==> config.mk <==
export PLATFORM = asap7
export DESIGN_NAME = nbit_serial_twos_com_flat
export DESIGN_NICKNAME = d
export VERILOG_FILES = /design/src/rtl/nbit_serial_twos_com_if.sv /design/src/rtl/nbit_serial_twos_com.sv /design/src/flat_wrapper.sv
export SDC_FILE = /design/constraint.sdc
export NUM_CORES = 1
export LEC_CHECK = 0
export BUFFER_PORTS_ARGS = -buffer_cell BUFx2_ASAP7_75t_R
export CAP_MARGIN = 20
export CORE_ASPECT_RATIO = 0.8
export CORE_MARGIN = 2
export CORE_UTILIZATION = 45
export CORNER = BC
export CTS_CLUSTER_SIZE = 8
export DETAILED_ROUTE_END_ITERATION = 12
export PLACE_DENSITY = 0.7
export SYNTH_ARGS = -nofsm -noshare
export SYNTH_HDL_FRONTEND = slang
export SYNTH_SLANG_ARGS = --single-unit
==> constraint.sdc <==
# times in ps, capacitances in fF
create_clock -name clk -period 190 [get_ports clk]
set_input_delay 19 -clock clk [delete_from_list [all_inputs] [get_ports clk]]
set_output_delay 19 -clock clk [all_outputs]
set_load 0.5 [all_outputs]
==> src/rtl/nbit_serial_twos_com_if.sv <==
// Valid/ready bundle for the bit-serial two's-complement negator.
// The master drives operands and takes results; the slave is the negator.
interface nbit_serial_twos_com_if #(
    parameter int unsigned Width = 5
);
    logic             in_valid;
    logic             in_ready;
    logic [Width-1:0] A;
    logic             out_valid;
    logic             out_ready;
    logic [Width-1:0] Com;
    logic             ovf;

    modport master (
        output in_valid, A, out_ready,
        input  in_ready, out_valid, Com, ovf
    );

    modport slave (
        input  in_valid, A, out_ready,
        output in_ready, out_valid, Com, ovf
    );
endinterface

==> src/rtl/nbit_serial_twos_com.sv <==
// Bit-serial negator: Com = -A mod 2^Width, processed LSB first.
// Bits are copied up to and including the first 1, and every later bit is inverted.
module nbit_serial_twos_com #(
    parameter int unsigned Width = 5
) (
    input  logic                     clk,
    input  logic                     rst_n,
    nbit_serial_twos_com_if.slave    bus
);
    localparam int unsigned CntW = $clog2(Width);
    localparam logic [Width-1:0] MinNeg = {1'b1, {(Width-1){1'b0}}};

    typedef enum logic [1:0] {
        IDLE  = 2'd0,
        SHIFT = 2'd1,
        DONE  = 2'd2
    } state_e;

    state_e            state_q, state_d;
    logic [Width-1:0]  sh_q, sh_d;
    logic [Width-1:0]  res_q, res_d;
    logic [CntW-1:0]   cnt_q, cnt_d;
    logic              seen_one_q, seen_one_d;
    logic              ovf_r_q, ovf_r_d;
    logic [Width-1:0]  com_q, com_d;
    logic              ovf_q, ovf_d;
    logic              obit;

    // State and datapath registers
    always_ff @(posedge clk or negedge rst_n) begin
        if (!rst_n) begin
            state_q    <= IDLE;
            sh_q       <= '0;
            res_q      <= '0;
            cnt_q      <= '0;
            seen_one_q <= 1'b0;
            ovf_r_q    <= 1'b0;
            com_q      <= '0;
            ovf_q      <= 1'b0;
        end else begin
            state_q    <= state_d;
            sh_q       <= sh_d;
            res_q      <= res_d;
            cnt_q      <= cnt_d;
            seen_one_q <= seen_one_d;
            ovf_r_q    <= ovf_r_d;
            com_q      <= com_d;
            ovf_q      <= ovf_d;
        end
    end

    // Next-state and serial datapath
    always_comb begin
        state_d    = state_q;
        sh_d       = sh_q;
        res_d      = res_q;
        cnt_d      = cnt_q;
        seen_one_d = seen_one_q;
        ovf_r_d    = ovf_r_q;
        com_d      = com_q;
        ovf_d      = ovf_q;
        obit       = seen_one_q ? ~sh_q[0] : sh_q[0];

        case (state_q)
            IDLE: begin
                if (bus.in_valid) begin
                    sh_d       = bus.A;
                    res_d      = '0;
                    cnt_d      = '0;
                    seen_one_d = 1'b0;
                    ovf_r_d    = (bus.A == MinNeg);
                    state_d    = SHIFT;
                end
            end
            SHIFT: begin
                seen_one_d = seen_one_q | sh_q[0];
                sh_d       = sh_q >> 1;
                res_d      = {obit, res_q[Width-1:1]};
                cnt_d      = cnt_q + CntW'(1);
                if (cnt_q == CntW'(Width - 1)) begin
                    // Last bit: publish the full result and stop the counter
                    com_d   = {obit, res_q[Width-1:1]};
                    ovf_d   = ovf_r_q;
                    cnt_d   = '0;
                    state_d = DONE;
                end
            end
            DONE: begin
                if (bus.out_ready) begin
                    state_d = IDLE;
                end
            end
            default: begin
                state_d = IDLE;
            end
        endcase
    end

    assign bus.in_ready  = (state_q == IDLE);
    assign bus.out_valid = (state_q == DONE);
    assign bus.Com       = com_q;
    assign bus.ovf       = ovf_q;
endmodule

==> src/flat_wrapper.sv <==
// flat-port wrapper written by rule: the top's interface ports become plain ports
module nbit_serial_twos_com_flat 
#(
    parameter int unsigned Width = 5
)
  (clk, rst_n, bus_in_valid, bus_A, bus_out_ready, bus_in_ready, bus_out_valid, bus_Com, bus_ovf);
  nbit_serial_twos_com_if #(.Width(Width)) bus_i ();
  input  logic clk;
  input  logic rst_n;
  input wire logic [$bits(bus_i.in_valid)-1:0] bus_in_valid;
  input wire logic [$bits(bus_i.A)-1:0] bus_A;
  input wire logic [$bits(bus_i.out_ready)-1:0] bus_out_ready;
  output wire logic [$bits(bus_i.in_ready)-1:0] bus_in_ready;
  output wire logic [$bits(bus_i.out_valid)-1:0] bus_out_valid;
  output wire logic [$bits(bus_i.Com)-1:0] bus_Com;
  output wire logic [$bits(bus_i.ovf)-1:0] bus_ovf;
  assign bus_i.in_valid = bus_in_valid;
  assign bus_i.A = bus_A;
  assign bus_i.out_ready = bus_out_ready;
  assign bus_in_ready = bus_i.in_ready;
  assign bus_out_valid = bus_i.out_valid;
  assign bus_Com = bus_i.Com;
  assign bus_ovf = bus_i.ovf;
  nbit_serial_twos_com #(.Width(Width)) u_core (.clk(clk), .rst_n(rst_n), .bus(bus_i));
endmodule
---- After elaboration in Yosys (flattened, before gate mapping) ----
Cells that the tools add are included.
word-level totals
  register bits ........................... 23
  input port bits ......................... 9
  output and inout bits ................... 8
  word-level logic and storage cells ...... 38
cells by class
  add/sub/neg operators ................... 1
  eq/ne operators ......................... 7
  multiplexer cells ....................... 14
  bitwise gates (word level) .............. 2
  reduce and logical (&&, ||, !) cells .... 6
operator list
  cell                                                 count
  one-hot mux 5 bit (2 select lines)                   2
  two-way mux 5 bit                                    2
  two-way mux 2 bit                                    3
  two-way mux 3 bit                                    2
  one-hot mux 2 bit (3 select lines)                   1
  one-hot mux 3 bit (2 select lines)                   1
  AND reduction 2 bit                                  3
  equality test 5 bit, second input constant           1
  != test 2 bit, second input constant                 2
  adder 3 x 1 -> 3 bit, second input constant          1
  equality test 3 bit, second input constant           1
  AND reduction 3 bit                                  1
  equality test 2 x 1 -> 1 bit, second input constant  1
  equality test 2 bit, second input constant           1
  logical NOT 2 bit                                    1
  two-way mux 1 bit                                    2
  != test 2 x 1 -> 1 bit, second input constant        1
  one-hot mux 1 bit (2 select lines)                   1
  nonzero test 2 bit                                   1
  NOT 1 bit                                            1
  OR 1 bit                                             1

---- Longest topological paths before layout ----
Gate-level depths: netlist of the first run.
  word-level depth ........................ 3
  gate-level depth with buffers ........... 5
  gate-level depth less buffers ........... 4

---- Worst setup path after synthesis of the first run ----
Ideal clock, no wire load.
  path kind ............................... flip-flop to flip-flop
  from .................................... register u_core.state_q[0]
  to ...................................... register u_core.com_q[1] (netlist: u_core.bus.Com[1])
  library setup time ...................... 14.6 ps
  arrival ................................. 135.3 ps
  required time ........................... 175.4 ps
  slack ................................... 40.1 ps
  stages on the path, launching flop included .. 5
  buffers on the path ..................... 1
  clock period less this slack ............ 149.9 ps
  cells stage by stage .................... DFFASRHQNx1 INVx4 AND5x2 BUFx6f OA21x2
on the way
  word-level cells in the longest chain between the ends .. 2
ends and longest elaborated chain
  item                           line                        source
  start: declaration             nbit_serial_twos_com.sv:19  state_e state_q, state_d;
  start signal: assignment       nbit_serial_twos_com.sv:41  state_q <= state_d;
  equality test 2 x 1 -> 1 bit   nbit_serial_twos_com.sv:64  case (state_q)
  AND reduction 2 bit (no line)  --
  end signal: assignment         nbit_serial_twos_com.sv:47  com_q <= com_d;
  end: declaration               nbit_serial_twos_com.sv:25  logic [Width-1:0] com_q, com_d;
Every way passes these cells.
A chain may end at the register's enable or synchronous reset.

---- Final worst setup path of the first run ----
  from .................................... register u_core.state_q[1]
  to ...................................... output bus_in_ready
on the way
  word-level cells in the longest chain between the ends .. 1
ends and longest elaborated chain
  item               line                        source
  logical NOT 2 bit  nbit_serial_twos_com.sv:99  assign bus.in_ready = (state_q == IDLE);
  end: declaration   flat_wrapper.sv:13          output wire logic [$bits(bus_i.in_ready)-1:0] bus_in_ready;
Every way passes these cells.

==> results of run 1 <==
==> final timing paths <==
kind | cells past startpoint | endpoint | from | slack (ps)
max reg2reg | 3 | u_core.bus.Com[4] | u_core.state_q[1] | 35
min in group asynchronous | 3 | u_core.sh_q[2] | rst_n | 10
min reg2reg | 1 | u_core.res_q[1] | u_core.res_q[1] | 40
max in group asynchronous | 3 | u_core.cnt_q[2] | rst_n | 158
min | 2 | u_core.sh_q[4] | bus_in_valid | 6
max | 3 | bus_in_ready | u_core.state_q[1] | 12
==> metrics by stage <==
| stage | hold slack (ps) | instances |
|---|---|---|
| 3_5_place_dp | 30.9 | 178 |
| 6_report | 5.57 | 186 |
| 2_1_floorplan | 2.10 | 127 |
| 3_3_place_gp | 30.9 | 178 |
| 4_1_cts | 1.75 | 185 |
| 5_1_grt | 4.93 | 186 |
==> timing repair <==
item	4_1_cts	5_1_grt
setup buffers	0	0
hold buffers	3	1
endpoints found under the hold margin	24	2
==> state kept, by name, indices dropped and copies added, names as in the netlist <==
| signal | count |
|---|---|
| u_core.sh_q | 5 |
| u_core.state_q | 2 |
| u_core.bus.Com | 5 |
| u_core.bus.ovf | 1 |
| u_core.cnt_q | 3 |
| u_core.ovf_r_q | 1 |
| u_core.res_q | 4 |
| u_core.seen_one_q | 1 |
==> power by group <==
group	internal (uW)	total [uW]	switching [uW]
registers	280	352	71.7
logic	197	392	195
clock network	45.2	98.3	53.1
==> area by class of cell <==
cell class / instances / area share
timing repair buffer: 22 / 0.0840
sequential: 22 / 0.429
multi-input combinational: 60 / 0.317
clock buffer: 4 / 0.0203
inverter: 18 / 0.0428
tap: 38 / 0.0570
tie: 22 / 0.0495
==> synth_stat cells <==
cell type | count | share of area
NAND2x1 | 7 | 0.039
BUFx6f | 1 | 0.0092
INVx1 | 17 | 0.047
AND4x1 | 2 | 0.013
XNOR2x2 | 1 | 0.010
TIEHIx1 | 1 | 0.0028
AO32x1 | 1 | 0.0074
OR3x1 | 1 | 0.0055
OR4x1 | 1 | 0.0064
AND2x2 | 3 | 0.017
OAI22x1 | 5 | 0.046
BUFx2 | 1 | 0.0046
OR2x2 | 1 | 0.0055
OA21x2 | 11 | 0.071
NOR2x1 | 7 | 0.039
BUFx3 | 3 | 0.017
AO21x1 | 9 | 0.050
DFFASRHQNx1 | 22 | 0.53
OAI21x1 | 3 | 0.022
AND5x2 | 1 | 0.018
AND3x1 | 6 | 0.033
INVx4 | 1 | 0.0055
OR5x1 | 1 | 0.0074
==> critical path: stages, from the launching register on <==
cell and delay (ps):
DFFASRHQNx1 65, BUFx3 27, AND2x2 18, BUFx2 13
==> per-layer routing <==
layer	vias up	global-route usage	wire length, um
M1	410	-	-
M6	0	0	0
M2	590	0.0859	117
M7	-	0	0
M4	12	0.0180	29
M3	50	0.0653	127
M5	0	0.0108	7
==> kinds of logic after synthesis <==
group | Yosys count | synth area share
flops | 22 | 0.526
other cells | 1 | 0.00276
simple gates | 30 | 0.183
compound gates | 29 | 0.196
xor+xnor | 1 | 0.0101
buf+inv | 23 | 0.0827
==> results.tsv, run 1 <==
stage	metric	value	unit
sta	Slew HR	0.753	
final_layout	antenna cells	0	
sta	fin crit share	0.936	
die	Initial Utilization	0.473	
critical_path	Worst Path Class, Setup	reg -> out	
grt	vias in the first global route	985	
clocking	# H-tree levels	1	
job	number of max-cap violations	0	
route	detailed-route wire length	283	um
place	GP Congestion	0.491	
critical_path	CP endpoint kind	output port	
route	Remaining DRCs	0	
sta	Final Worst Setup Slack	12.2	ps
final_layout	fillers	184	
logic_synthesis	synth warn	1	
critical_path	startpoint types	flip-flop	
die	die span in x	10.6	um
sta	Pins Over Slew Limit	0	
final_layout	commonest non-fill, non-tap cell in the layout	BUFx2	
hold_path	Worst Hold Class	in -> reg	
clocking	clock sinks	22	
die	IO Pins	17	
final_layout	Storage cell area	8.34	um2
clocking	root buf cell	BUFx2	
clocking	Clock Tree Buf Depth	2	
logic_synthesis	Post-Synthesis Cells	106	
grt	GRT overflow	0	
power	power density over cell area	43400	nW/um2
place	Setup WS pre-CTS	40.6	ps
grt	largest net degree at the start of global routing	23	
clocking	Clock Latency Late Sink	35	ps
sta	RSZ-0062 raised after global routing	no	
logic_synthesis	mapped cell area	15.9	um2
place	Placed Area	18.7	um2
grt	first-pass GRT wire length	479	um
critical_path	Worst EP required	171	ps
route	routed len/inst	1.52	um
place	DP HPWL	223	um
final_layout	share of cells above drive strength 1	0.297	
sta	crit path time final	178	ps
power	Leakage	0.00873	uW
sta	actual slew at the worst max-slew pin	79.1	ps
clocking	CTS tree	built	
final_layout	area of the multi-input gates	6.17	um2
power	overall power	843	uW
sta	Setup Skew	2.41	ps
final_layout	Final #Nets	158	
place	Port Buf Inserts	16	
critical_path	WP data arrival	159	ps
sta	setup TNS	0	ps
status	status	completed	
final_layout	P&R area growth vs syn	22.5	%
die	row count	19	
logic_synthesis	Distinct cells, synth	23	
sta	f_max	5630	MHz
route	Initial DRC Count	39	
critical_path	Worst Path Max Fanout	7	
power	Peak VDD IR	0.00846	V
clocking	clock-pin slew on the worst setup and hold paths	27	ps
sta	final hold viol count	0	
die	height of the die	9.31	um
logic_synthesis	Mapped Avg Cell Area	0.150	um2
clocking	PostCTS Resize Cnt	0	
die	area of the core	33.5	um2
logic_synthesis	Seq cells post-synth	22	
logic_synthesis	Seq/Total Area, Yosys	0.526	
die	die area	99.0	um2
final_layout	Final Cell Area	19.4	um2
sta	Final setup violation count	0	
final_layout	Final Util	0.580	
grt	All-Layer GR Usage	0.0367	
route	Via density	5.71	
route	DRT antenna net count	0	
route	vias	1062	
route	TritonRoute pass-1 iters	2	
final_layout	commonest non-fill, non-tap cells in the layout	BUFx2 (23), DFFASRHQNx1 (22), TIEHIx1 (22)	
clocking	cts bufs inserted	3	
(Power assumes the default switching activity.)
==> run 2, diff against run 1 <==
--- a/config.mk
+++ b/config.mk
@@ -9,11 +9,12 @@
 export CAP_MARGIN = 20
 export CORE_ASPECT_RATIO = 0.8
 export CORE_MARGIN = 2
-export CORE_UTILIZATION = 45
+export CORE_UTILIZATION = 50
 export CORNER = BC
-export CTS_CLUSTER_SIZE = 8
+export CTS_CLUSTER_SIZE = 16
 export DETAILED_ROUTE_END_ITERATION = 12
-export PLACE_DENSITY = 0.7
+export PLACE_DENSITY = 0.75
+export REMOVE_ABC_BUFFERS = 1
 export SYNTH_ARGS = -nofsm -noshare
 export SYNTH_HDL_FRONTEND = slang
 export SYNTH_SLANG_ARGS = --single-unit
==> run 2 against run 1 <==
  * Clock skew up 0.34 ps
  * Total power down 2.4%
  * First-iteration DRC count down 54%
  * Sequential power about the same
  * Non-clock buffer count unchanged
  * Register-to-register slack better by 3 ps
  * Fmax up 3.5%
  * Clock power down 19%
  * Cell area down 0.82%
==> results.tsv, run 2 (synthesis results as in run 1) <==
stage	metric	value	unit
clocking	clock sinks	22	
power	Leakage	0.00862	uW
critical_path	CP endpoint kind	output port	
critical_path	WP data arrival	153	ps
grt	GRT overflow	0	
final_layout	area of the multi-input gates	6.17	um2
route	DRT antenna net count	0	
die	row count	18	
route	Initial DRC Count	18	
route	detailed-route wire length	258	um
critical_path	Worst Path Max Fanout	12	
place	Port Buf Inserts	16	
hold_path	HP Start	bus_in_valid	
sta	setup TNS	0	ps
clocking	root buf cell	BUFx2	
clocking	Clock Tree Buf Depth	2	
final_layout	share of cells above drive strength 1	0.297	
sta	actual slew at the worst max-slew pin	70.7	ps
critical_path	Worst Path Class, Setup	reg -> out	
die	Initial Utilization	0.526	
clocking	clock-pin slew on the worst setup and hold paths	27	ps
critical_path	worst r2r src	u_core.state_q[0]	
critical_path	critical register-to-register path endpoint	u_core.bus.Com[1]	
sta	crit path time final	172	ps
route	routed len/inst	1.40	um
grt	vias in the first global route	983	
hold_path	Worst Hold Class	in -> reg	
job	number of max-cap violations	0	
critical_path	Setup crit start	u_core.state_q[0]	
sta	fin crit share	0.904	
route	M3 Wirelength	125	um
critical_path	reg2reg setup slack	38	ps
clocking	CTS tree	built	
clocking	cts bufs inserted	3	
sta	Final setup violation count	0	
sta	Pins Over Slew Limit	0	
final_layout	Storage cell area	8.34	um2
clocking	Clock Latency Late Sink	35	ps
place	post-placement cell count	176	
sta	RSZ-0062 raised after global routing	no	
power	power density over cell area	42700	nW/um2
clocking	# H-tree levels	1	
die	area of the core	30.2	um2
power	Peak VDD IR	0.00942	V
sta	Setup Skew	2.75	ps
place	GP Congestion	0.494	
route	TritonRoute pass-1 iters	2	
final_layout	Final #Nets	158	
critical_path	Worst EP required	171	ps
hold_path	Hold Crit Endpoint	u_core.sh_q[4]	
route	vias	1045	
die	IO Pins	17	
sta	Slew HR	0.779	
final_layout	fillers	168	
die	die span in x	10.3	um
final_layout	commonest non-fill, non-tap cell in the layout	BUFx2	
final_layout	Non-Filler Instances	184	
route	Via density	5.68	
hold_path	Min-Delay Path Depth	2	
status	status	completed	
critical_path	startpoint types	flip-flop	
route	Remaining DRCs	0	
final_layout	commonest non-fill, non-tap cells in the layout	BUFx2 (23), DFFASRHQNx1 (22), TIEHIx1 (22)	
grt	first-pass GRT wire length	417	um
sta	final hold viol count	0	
final_layout	antenna cells	0	
grt	largest net degree at the start of global routing	23	
critical_path	cell count of the worst reg-to-reg path	3	
grt	All-Layer GR Usage	0.0348	
clocking	PostCTS Resize Cnt	0	
die	height of the die	9.04	um
place	DP HPWL	208	um
sta	f_max	5820	MHz
route	routed length on M2	98	um
die	die area	93.1	um2
final_layout	P&R area growth vs syn	21.5	%
route	WL M4	16	um
[run 2: where the power goes]
| group | leakage [uW] | switching (uW) | internal, uW | total, uW |
|---|---|---|---|---|
| combinational | 0.00594 | 194 | 197 | 392 |
| sequential | 0.00250 | 70.3 | 280 | 351 |
| clock | 0.000179 | 55.3 | 24.6 | 79.9 |
| total | 0.00862 | 320 | 502 | 822 |
[run 2: worst max path at each step]
stage                                    to
after floorplan           u_core.bus.Com[0]
after global placement    u_core.bus.Com[2]
after detailed placement     u_core.bus.ovf
after CTS                      bus_in_ready
after global routing           bus_in_ready
final                          bus_in_ready
[run 2: layout make-up]
type,count,area share
Inverter,18,0.0431
Timing Repair Buffer,22,0.0847
Clock buffer,3,0.0113
Clock inverter,1,0.00378
Multi-Input combinational cell,60,0.320
Tie cell,22,0.0499
Sequential cell,22,0.433
Tap cell,36,0.0545
[run 2: what timing repair did]
action | CTS | global route
hold endpoints to repair | 24 | 3
setup buffers | 0 | 0
hold buffers | 3 | 1
[run 2: routing by layer]
| layer | part of all wire | track usage | vias up |
|---|---|---|---|
| M1 | - | - | 410 |
| M2 | 0.38 | 0.0682 | 576 |
| M3 | 0.48 | 0.0700 | 45 |
| M4 | 0.062 | 0.0166 | 14 |
| M5 | 0.066 | 0.0158 | 0 |
| M6 | 0 | 0 | 0 |
| M7 | 0 | 0 | - |
[run 2: per-stage QoR]
step | hold WS (ps) | setup WS, ps | total power, uW | utilization | area [um2]
CTS | 0.0892 | 18.6 | 825 | 0.636 | 19.2
global route | 3.78 | 11.8 | 852 | 0.639 | 19.3
detailed placement | 30.1 | 42.5 | 748 | 0.619 | 18.7
global placement | 29.8 | 44.3 | 742 | 0.619 | 18.7
floorplan | 2.10 | 14.3 | 665 | - | 16.3
finish | 5.87 | 18.2 | 822 | 0.639 | 19.3
[run 2: critical path, stage by stage (launching register included)]
cell and delay (ps):
DFFASRHQNx1 55, BUFx3 27, AND2x2 20, BUFx2 13
==> run 3, diff against run 2 <==
--- a/config.mk
+++ b/config.mk
@@ -14,7 +14,6 @@
 export CTS_CLUSTER_SIZE = 16
 export DETAILED_ROUTE_END_ITERATION = 12
 export PLACE_DENSITY = 0.75
-export REMOVE_ABC_BUFFERS = 1
 export SYNTH_ARGS = -nofsm -noshare
 export SYNTH_HDL_FRONTEND = slang
 export SYNTH_SLANG_ARGS = --single-unit
==> run 3 against run 2 <==
  * Fmax grew 1.6%
  * Register-to-register slack worse by 2 ps
  * Non-clock buffer count decreased by 1
  * Sequential cell count did not move
  * Critical path depth is the same
  * Highest routed layer unchanged
==> results.tsv, run 3 (synthesis results as in run 1) <==
stage	metric	value	unit
status	status	completed	
route	TritonRoute pass-1 iters	2	
critical_path	reg2reg setup slack	36	ps
die	die span in x	10.3	um
power	power share of the sequential group	0.418	
die	area of the core	30.2	um2
clocking	root buf cell	BUFx2	
final_layout	fillers	158	
grt	GRT overflow	0	
critical_path	cell count of the worst reg-to-reg path	3	
critical_path	CP cell instances	BUFx3 > AND2x2 > BUFx2	
sta	RSZ-0062 raised after global routing	no	
critical_path	Slowest Stage Delay on Critical Path	54	ps
power	switching power total	316	uW
critical_path	crit path to	bus_in_ready	
power	internal power	522	uW
place	Setup WS pre-CTS	41.6	ps
final_layout	P&R area growth vs syn	21.7	%
sta	setup TNS	0	ps
sta	f_max	5910	MHz
die	IO Pins	17	
critical_path	CP endpoint kind	output port	
place	GP Congestion	0.487	
power	power density over cell area	43400	nW/um2
route	DRT antenna net count	0	
clocking	CTS tree	built	
clocking	# hold bufs at CTS	3	
critical_path	CP delay by family, top	flip-flops	
clocking	clock-pin slew on the worst setup and hold paths	26	ps
sta	Final setup violation count	0	
sta	Pins Over Slew Limit	0	
sta	Final Worst Setup Slack	20.9	ps
hold_path	Worst Hold Class	in -> async	
sta	fin crit share	0.890	
sta	actual slew at the worst max-slew pin	67.8	ps
clocking	Clock Tree Buf Depth	2	
route	Initial DRC Count	24	
clocking	cts bufs inserted	3	
final_layout	antenna cells	0	
die	Initial Utilization	0.526	
route	vias	1059	
die	row count	18	
place	DP HPWL	206	um
critical_path	Worst Path Class, Setup	reg -> out	
route	Remaining DRCs	0	
job	number of max-cap violations	0	
critical_path	worst r2r src	u_core.state_q[0]	
power	Peak VDD IR	0.0102	V
die	die area	93.1	um2
critical_path	Worst Path Max Fanout	12	
grt	largest net degree at the start of global routing	23	
route	Via density	5.79	
final_layout	share of cells above drive strength 1	0.293	
die	height of the die	9.04	um
critical_path	Setup crit start	u_core.state_q[0]	
clocking	# H-tree levels	1	
critical_path	Crit path depth	3	
final_layout	Final #Nets	157	
grt	All-Layer GR Usage	0.0359	
critical_path	WP data arrival	150	ps
grt	vias in the first global route	904	
route	routed len/inst	1.44	um
critical_path	CP max-delay cell	DFFASRHQNx1	
power	Leakage	0.00868	uW
final_layout	commonest non-fill, non-tap cells in the layout	BUFx2 (22), DFFASRHQNx1 (22), TIEHIx1 (22)	
clocking	setup bufs post-CTS	0	
clocking	PostCTS Resize Cnt	0	
critical_path	critical register-to-register path endpoint	u_core.bus.ovf	
critical_path	Bufs and invs on worst path	2	
sta	final hold viol count	0	
sta	Slew HR	0.788	
route	detailed-route wire length	264	um
critical_path	Worst EP required	171	ps
critical_path	startpoint types	flip-flop	
sta	crit path time final	169	ps
clocking	Clock Latency Late Sink	35	ps
power	sw frac	0.377	
route	WL M4	17	um
route	routed length on M2	100	um
grt	first-pass GRT wire length	440	um
power	Clock power frac	0.114	
route	M3 Wirelength	129	um
power	combinational share of power	0.468	
place	Port Buf Inserts	16	
sta	Setup Skew	2.74	ps
clocking	clock sinks	22	
run 3: power groups by stage:
stage / Sequential, uW / Clock (uW) / Combinational (uW)
after floorplan: 350 / 0 / 333
after global placement: 354 / 0 / 388
after detailed placement: 355 / 0 / 392
after CTS: 350 / 97.2 / 395
after global routing: 356 / 104 / 412
final: 350 / 95.9 / 392
run 3: worst min path at each step:
stage,endpoint,start,slack [ps]
after global routing,u_core.bus.Com[2],rst_n,0.1
final,u_core.bus.Com[2],rst_n,1
after CTS,u_core.bus.Com[2],rst_n,1
after detailed placement,u_core.bus.Com[2],rst_n,30
after floorplan,u_core.bus.Com[0],rst_n,2
after global placement,u_core.bus.Com[2],rst_n,30
run 3: cell type report:
type	instances	area, um2	share of cell area
tie cells	22	0.962	0.0498
inverters	18	0.831	0.0431
multi-input cells	60	6.17	0.319
flip-flops and latches	22	8.34	0.432
repair buffers	21	1.56	0.0808
well taps	36	1.05	0.0544
clock buffers	4	0.394	0.0204
run 3: layer usage:
metal | track usage | vias to the layer above | share of wire
M6 | 0 | 0 | 0
M3 | 0.0669 | 53 | 0.49
M7 | 0 | - | 0
M2 | 0.0786 | 581 | 0.38
M4 | 0.0157 | 17 | 0.064
M5 | 0.0148 | 0 | 0.061
M1 | - | 408 | -
run 3: worst reg2reg max path: stages (launching register included):
cell and delay (ps):
DFFASRHQNx1 54, INVx4 14, AND5x2 48, OA21x2 25
run 3: per-stage QoR:
stage / instance area [um2] / hold slack (ps) / power, uW / util / cells
3_3_place_gp: 18.7 / 30.1 / 742 / 0.619 / 176
2_1_floorplan: 16.8 / 2.10 / 683 / - / 127
6_report: 19.3 / 1.28 / 838 / 0.640 / 183
5_1_grt: 19.3 / 0.126 / 872 / 0.640 / 183
3_5_place_dp: 18.7 / 30.1 / 748 / 0.619 / 176
4_1_cts: 19.3 / 1.05 / 842 / 0.640 / 183
